## src/rtl/regfile_scoreboard_pkg.sv

```systemverilog
// Shared types and constants for the register file / scoreboard slice.
//   word_t    : default-width data word
//   regbits_t : one bit per architectural register (default count)
//   sb_tag_t  : scoreboard reservation tag (default width)
//   ZERO_REG  : index of the hardwired-zero register
package regfile_scoreboard_pkg;
  localparam int unsigned DW_DEF    = 32;
  localparam int unsigned NREGS_DEF = 32;
  localparam int unsigned TAGW_DEF  = 4;
  localparam int unsigned ZERO_REG  = 0;

  typedef logic [DW_DEF-1:0]    word_t;
  typedef logic [NREGS_DEF-1:0] regbits_t;
  typedef logic [TAGW_DEF-1:0]  sb_tag_t;
endpackage

```

## src/rtl/regfile_sb_entry.sv

```systemverilog
// One scoreboard entry: busy bit plus the tag of the owning writer.
//   CLK, nRST  : clock, async active-low reset
//   i_set      : reserve this register (takes priority over clear/flush)
//   i_set_tag  : tag stored with the reservation
//   i_clr      : qualified writeback clear (tag already matched)
//   i_flush    : clear busy unconditionally
//   o_busy     : current busy bit
//   o_tag      : current owner tag
module regfile_sb_entry
  import regfile_scoreboard_pkg::*;
#(
  parameter int unsigned TAGW = TAGW_DEF
) (
  input  logic            CLK,
  input  logic            nRST,
  input  logic            i_set,
  input  logic [TAGW-1:0] i_set_tag,
  input  logic            i_clr,
  input  logic            i_flush,
  output logic            o_busy,
  output logic [TAGW-1:0] o_tag
);
  logic            r_busy;
  logic [TAGW-1:0] r_tag;

  // A reservation in the same cycle as a clear or flush belongs to a newer
  // instruction, so it wins; the tag is kept on clear for debug visibility.
  always_ff @(posedge CLK or negedge nRST) begin
    if (!nRST) begin
      r_busy <= 1'b0;
      r_tag  <= '0;
    end else if (i_set) begin
      r_busy <= 1'b1;
      r_tag  <= i_set_tag;
    end else if (i_clr || i_flush) begin
      r_busy <= 1'b0;
    end
  end

  assign o_busy = r_busy;
  assign o_tag  = r_tag;
endmodule

```

## src/rtl/regfile_scoreboard.sv

```systemverilog
// Parametrised multi-port register file with write-to-read bypass and a
// per-register busy/tag scoreboard. Register 0 is hardwired to zero.
//   CLK, nRST         : clock, async active-low reset
//   rsel / rdat/rbusy : NRD read ports (combinational data and busy)
//   wen/wsel/wdat     : NWR write ports, highest index wins on collision
//   wclr/wtag         : release scoreboard entry if the tag still owns it
//   rsv_en/sel/tag    : reserve a destination register at decode
//   flush             : clear all busy bits (reservation still applied)
module regfile_scoreboard
  import regfile_scoreboard_pkg::*;
#(
  parameter int unsigned DW    = DW_DEF,
  parameter int unsigned NREGS = NREGS_DEF,
  parameter int unsigned NRD   = 2,
  parameter int unsigned NWR   = 2,
  parameter int unsigned TAGW  = TAGW_DEF,
  localparam int unsigned AW   = $clog2(NREGS)
) (
  input  logic                      CLK,
  input  logic                      nRST,
  input  logic [NRD-1:0][AW-1:0]    rsel,
  output logic [NRD-1:0][DW-1:0]    rdat,
  output logic [NRD-1:0]            rbusy,
  input  logic [NWR-1:0]            wen,
  input  logic [NWR-1:0][AW-1:0]    wsel,
  input  logic [NWR-1:0][DW-1:0]    wdat,
  input  logic [NWR-1:0]            wclr,
  input  logic [NWR-1:0][TAGW-1:0]  wtag,
  input  logic                      rsv_en,
  input  logic [AW-1:0]             rsv_sel,
  input  logic [TAGW-1:0]           rsv_tag,
  input  logic                      flush
);
  logic [DW-1:0]   r_regs [NREGS];
  logic [NREGS-1:0] w_busy;
  logic [TAGW-1:0] w_tag  [NREGS];
  logic [NREGS-1:0] w_set;
  logic [NREGS-1:0] w_clr;

  // Register array; ascending port loop makes the highest port win.
  always_ff @(posedge CLK or negedge nRST) begin
    if (!nRST) begin
      for (int unsigned r = 0; r < NREGS; r++) r_regs[r] <= '0;
    end else begin
      for (int unsigned p = 0; p < NWR; p++) begin
        if (wen[p] && (wsel[p] != AW'(ZERO_REG))) r_regs[wsel[p]] <= wdat[p];
      end
    end
  end

  // Per-register reserve and qualified clear requests.
  always_comb begin
    w_set = '0;
    w_clr = '0;
    for (int unsigned r = 1; r < NREGS; r++) begin
      w_set[r] = rsv_en && (rsv_sel == AW'(r));
      for (int unsigned p = 0; p < NWR; p++) begin
        if (wen[p] && wclr[p] && (wsel[p] == AW'(r)) && w_busy[r] &&
            (w_tag[r] == wtag[p]))
          w_clr[r] = 1'b1;
      end
    end
  end

  assign w_busy[0] = 1'b0;
  assign w_tag[0]  = '0;

  for (genvar g = 1; g < NREGS; g++) begin : g_sb
    regfile_sb_entry #(.TAGW(TAGW)) u_entry (
      .CLK       (CLK),
      .nRST      (nRST),
      .i_set     (w_set[g]),
      .i_set_tag (rsv_tag),
      .i_clr     (w_clr[g]),
      .i_flush   (flush),
      .o_busy    (w_busy[g]),
      .o_tag     (w_tag[g])
    );
  end

  // Read ports: array value, overridden by enabled writers in port order so
  // the highest matching port lands last. Busy is masked by a same-cycle
  // clear unless a same-cycle reservation re-claims the register.
  always_comb begin
    rdat  = '0;
    rbusy = '0;
    for (int unsigned i = 0; i < NRD; i++) begin
      rdat[i] = r_regs[rsel[i]];
      for (int unsigned p = 0; p < NWR; p++) begin
        if (wen[p] && (wsel[p] == rsel[i])) rdat[i] = wdat[p];
      end
      rbusy[i] = w_busy[rsel[i]] && !(w_clr[rsel[i]] && !w_set[rsel[i]]);
      if (rsel[i] == AW'(ZERO_REG)) begin
        rdat[i]  = '0;
        rbusy[i] = 1'b0;
      end
    end
  end
endmodule

```

## config.mk

```make
export PLATFORM = asap7
export DESIGN_NAME = regfile_scoreboard
export DESIGN_NICKNAME = d
export VERILOG_FILES = /design/src/rtl/regfile_scoreboard_pkg.sv /design/src/rtl/regfile_sb_entry.sv /design/src/rtl/regfile_scoreboard.sv
export SDC_FILE = /design/constraint.sdc
export NUM_CORES = 2
export LEC_CHECK = 0
export ABC_AREA = 1
export BUFFER_PORTS_ARGS = -buffer_cell BUFx2_ASAP7_75t_R
export CORE_MARGIN = 1
export CORE_UTILIZATION = 40
export CORNER = WC
export CTS_BUF_LIST = BUFx4_ASAP7_75t_R
export DETAILED_ROUTE_END_ITERATION = 10
export SLEW_MARGIN = 20
export SYNTH_ARGS = -nofsm -noshare
export SYNTH_HDL_FRONTEND = slang
export SYNTH_SLANG_ARGS = --single-unit
```

## constraint.sdc

```tcl
# times in ps, capacitances in fF
create_clock -name CLK -period 790 [get_ports CLK]
set_input_delay 237 -clock CLK [delete_from_list [all_inputs] [get_ports CLK]]
set_output_delay 237 -clock CLK [all_outputs]
set_load 1 [all_outputs]
```

==> run_results.csv <==
group,metric,value,unit
layout,diodes,0,
timing,whs,23.5,ps
clocking,numCtsBuffers,222,
logic_synthesis,synth_top_cell_area_share,34.9,%
clocking,cts_tree,"done",
power,totalPowerFinal,4.57,mW
setup_path,path_max_fanout,8,
global_route,grtUsageTotal,19.2,%
clocking,worstSkewPairLatency,236,ps
timing,hold_viol,0,
hold_path,hold_class,"in -> async",
logic_synthesis,netlist_area,0.00125,mm^2
detailed_routing,vias,121000,
detailed_routing,dr_wl_m4,12100,um
status,violations,"negative setup slack",
detailed_routing,drc_errors,0,
die,die_area,0.00334,mm^2
logic_synthesis,synth_seq_area_share,34.9,%
logic_synthesis,synthArstFlopShare,100,%
placement,port-buffer-count,174,
logic_synthesis,synth-warning-count,1,
status,status,"finished with violations",
setup_path,crit_required,553,ps
logic_synthesis,synth_cells,9493,
timing,clock_skew,10.3,ps
detailed_routing,postRouteAntennaNets,0,
layout,area_growth,16.0,%
setup_path,cpLargestDelayFamily,"compound AO/OA/AOI/OAI gates",
timing,rsz0062_at_grt,"true",
timing,fmax,1.05,GHz
detailed_routing,avgViaCountPerCell,9.99,
clocking,clockBufferDepth,4,
setup_path,critPathMostFrequentCell,"AOI21x1",
logic_synthesis,yosys-top-cells-count,"AO21x1, INVx1, DFFASRHQNx1",
global_route,grt_pass1_vias,99300,
logic_synthesis,ys_seq_elements,1147,
timing,period_share,121,%
logic_synthesis,syn_avg_cell_area,0.131,um^2
clocking,path_clk_slew,27,ps
detailed_routing,m2_length,15300,um
layout,fin_nets,11500,
logic_synthesis,synth_ff_type,"DFFASRHQNx1",
global_route,grt_max_degree,75,
setup_path,crit_path_end_kind,"output pin",
placement,place_hpwl,38700,um
placement,dpl_worst_slack,-198,ps
die,boundaryPins,175,
detailed_routing,first_pass_iters,6,
setup_path,cp.arrival,716,ps
setup_path,path_cells,"BUFx12f, NOR2x2, INVx6, BUFx6f, OA21x2, OA211x2, OR3x1, AOI21x1, OAI21x1, AOI21x1, BUFx3",
detailed_routing,wl_m3,25200,um
clocking,htreeDepth,4,
setup_path,crit_type,"in -> out",
detailed_routing,first_iter_violations,4829,
global_route,grt_overflow_total,0,
timing,slew_headroom,17.0,%
power,p_per_area,3160,mW/mm^2
die,die_h,57.8,um
timing,tightest_slew,266,ps
detailed_routing,routedWlPerCell,4.67,um
timing,maxSlewViolCount,0,
logic_synthesis,yosysTopAreaCell,"DFFASRHQNx1",
setup_path,slowest_delay,60,ps
die,die_w,57.8,um
die,core,0.00310,mm^2
layout,drive_gt1_share,30.0,%
power,leakage,14800,nW
die,placementRows,206,
logic_synthesis,yosys.cell_types.count,46,
timing,finalSetupTns,-9131,ps
placement,gp_congestion,0.692,
job,cap_violations,0,
global_route,grt_first_pass_wirelength,74600,um
layout,fillers,15900,
setup_path,worst-path-buf-inv,4,
timing,setup_viol,66,
logic_synthesis,synthTopCellsByArea,"DFFASRHQNx1, AO221x1, AO21x1",
power,irDropWorstVdd,1.04,mV
logic_synthesis,synthMostInstantiatedCell,"AO21x1",
clocking,cts_sinks,1147,
setup_path,worst_path_max_delay_cell,"OR3x1",
die,initial_core_util,40.2,%
clocking,root_buffer,"BUFx4",
detailed_routing,routed_wl,56800,um
setup_path,start_kind,"input pin",
timing,setup_slack,-163,ps
timing,fin_crit,953,ps
[final timing paths]
kind | from | endpoint | slack, ps | cells past startpoint
worst max-delay path | rsel[0] | rdat[9] | -163 | 11
worst min-delay path | nRST | r_regs[226] | 24 | 1
worst max register to register | g_sb[28].u_entry.o_tag[3] | g_sb[28].u_entry.o_busy | 362 | 9
worst min register to register | g_sb[19].u_entry.o_busy | g_sb[19].u_entry.o_busy | 89 | 1
max in group asynchronous | nRST | r_regs[967] | 507 | 4
min in group CLK | wdat[0] | r_regs[544] | 57 | 3
[registers in the layout, indices dropped and copies added, names as in the netlist]
signal	flops
r_regs	992
g_sb.u_entry.o_tag	124
g_sb.u_entry.o_busy	31
[report_power, final]
group	total (mW)	internal, mW	switching (mW)
Clock	1.16	0.582	0.577
Combinational	1.62	0.806	0.802
Sequential	1.79	1.56	0.234
[cell usage in the layout, fill, tap and decap left out, drive strengths merged]
cell type and n:
AO21 1245, XOR2 172, AND4 11, OAI21 136
AOI21 238, TIEHI 1147, AND3 1066, XNOR2 40
OR4 1, AOI211 30, BUF 1913, OR3 66
OR2 2, INV 1293, AOI22 16, NOR2 479
OA22 2, DFFASRHQN 1147, NAND2 339, AOI221 162
OAI22 8, OA211 159, AND2 70, OR5 1
OA21 521, AO32 41, NOR3 28, AO22 6
NAND3 48, AO221 1139
[repair_timing]
item / in CTS / in global routing
hold buffers: 0 / 0
endpoints found under the setup margin: 66 / 66
setup buffers: 127 / 59
cloned: 46 / 20
pin swaps: 245 / 215
resized for setup: 495 / 155
[layout make-up]
| type | count | area (um^2) | area share [%] |
|---|---|---|---|
| clock inverter | 67 | 3.99 | 0.276 |
| inverter | 1223 | 56.0 | 3.87 |
| tap | 620 | 18.1 | 1.25 |
| timing repair inverter | 3 | 0.365 | 0.0252 |
| clock buffer | 322 | 32.9 | 2.27 |
| tie | 1147 | 50.2 | 3.47 |
| sequential | 1147 | 435 | 30.1 |
| timing repair buffer | 1591 | 175 | 12.1 |
| multi-input combinational | 6026 | 674 | 46.6 |
[cells by family after synthesis]
logic type | share of synthesized area [%]
simple gates | 15.6
xor+xnor | 2.73
compound gates | 35.6
other cells | 0.00351
flops | 34.9
buf+inv | 11.2
[through the flow]
stage	utilization (%)	std cells	instance area [um^2]
floorplan	-	10600	1300
global placement	43.8	11500	1360
detailed placement	43.8	11500	1360
CTS	46.2	12100	1430
global route	46.6	12100	1450
finish	46.6	12100	1450
[per-layer routing]
layer / GRT usage, % / share of wire [%] / up-vias
M7: 0.777 / 0.48 / -
M6: 0.421 / 0.44 / 52
M5: 7.29 / 6.4 / 239
M4: 11.2 / 21 / 2489
M3: 36.3 / 44 / 16200
M2: 39.7 / 27 / 65600
M1: - / - / 36700
No activity file was read; power rests on OpenSTA's default activity.
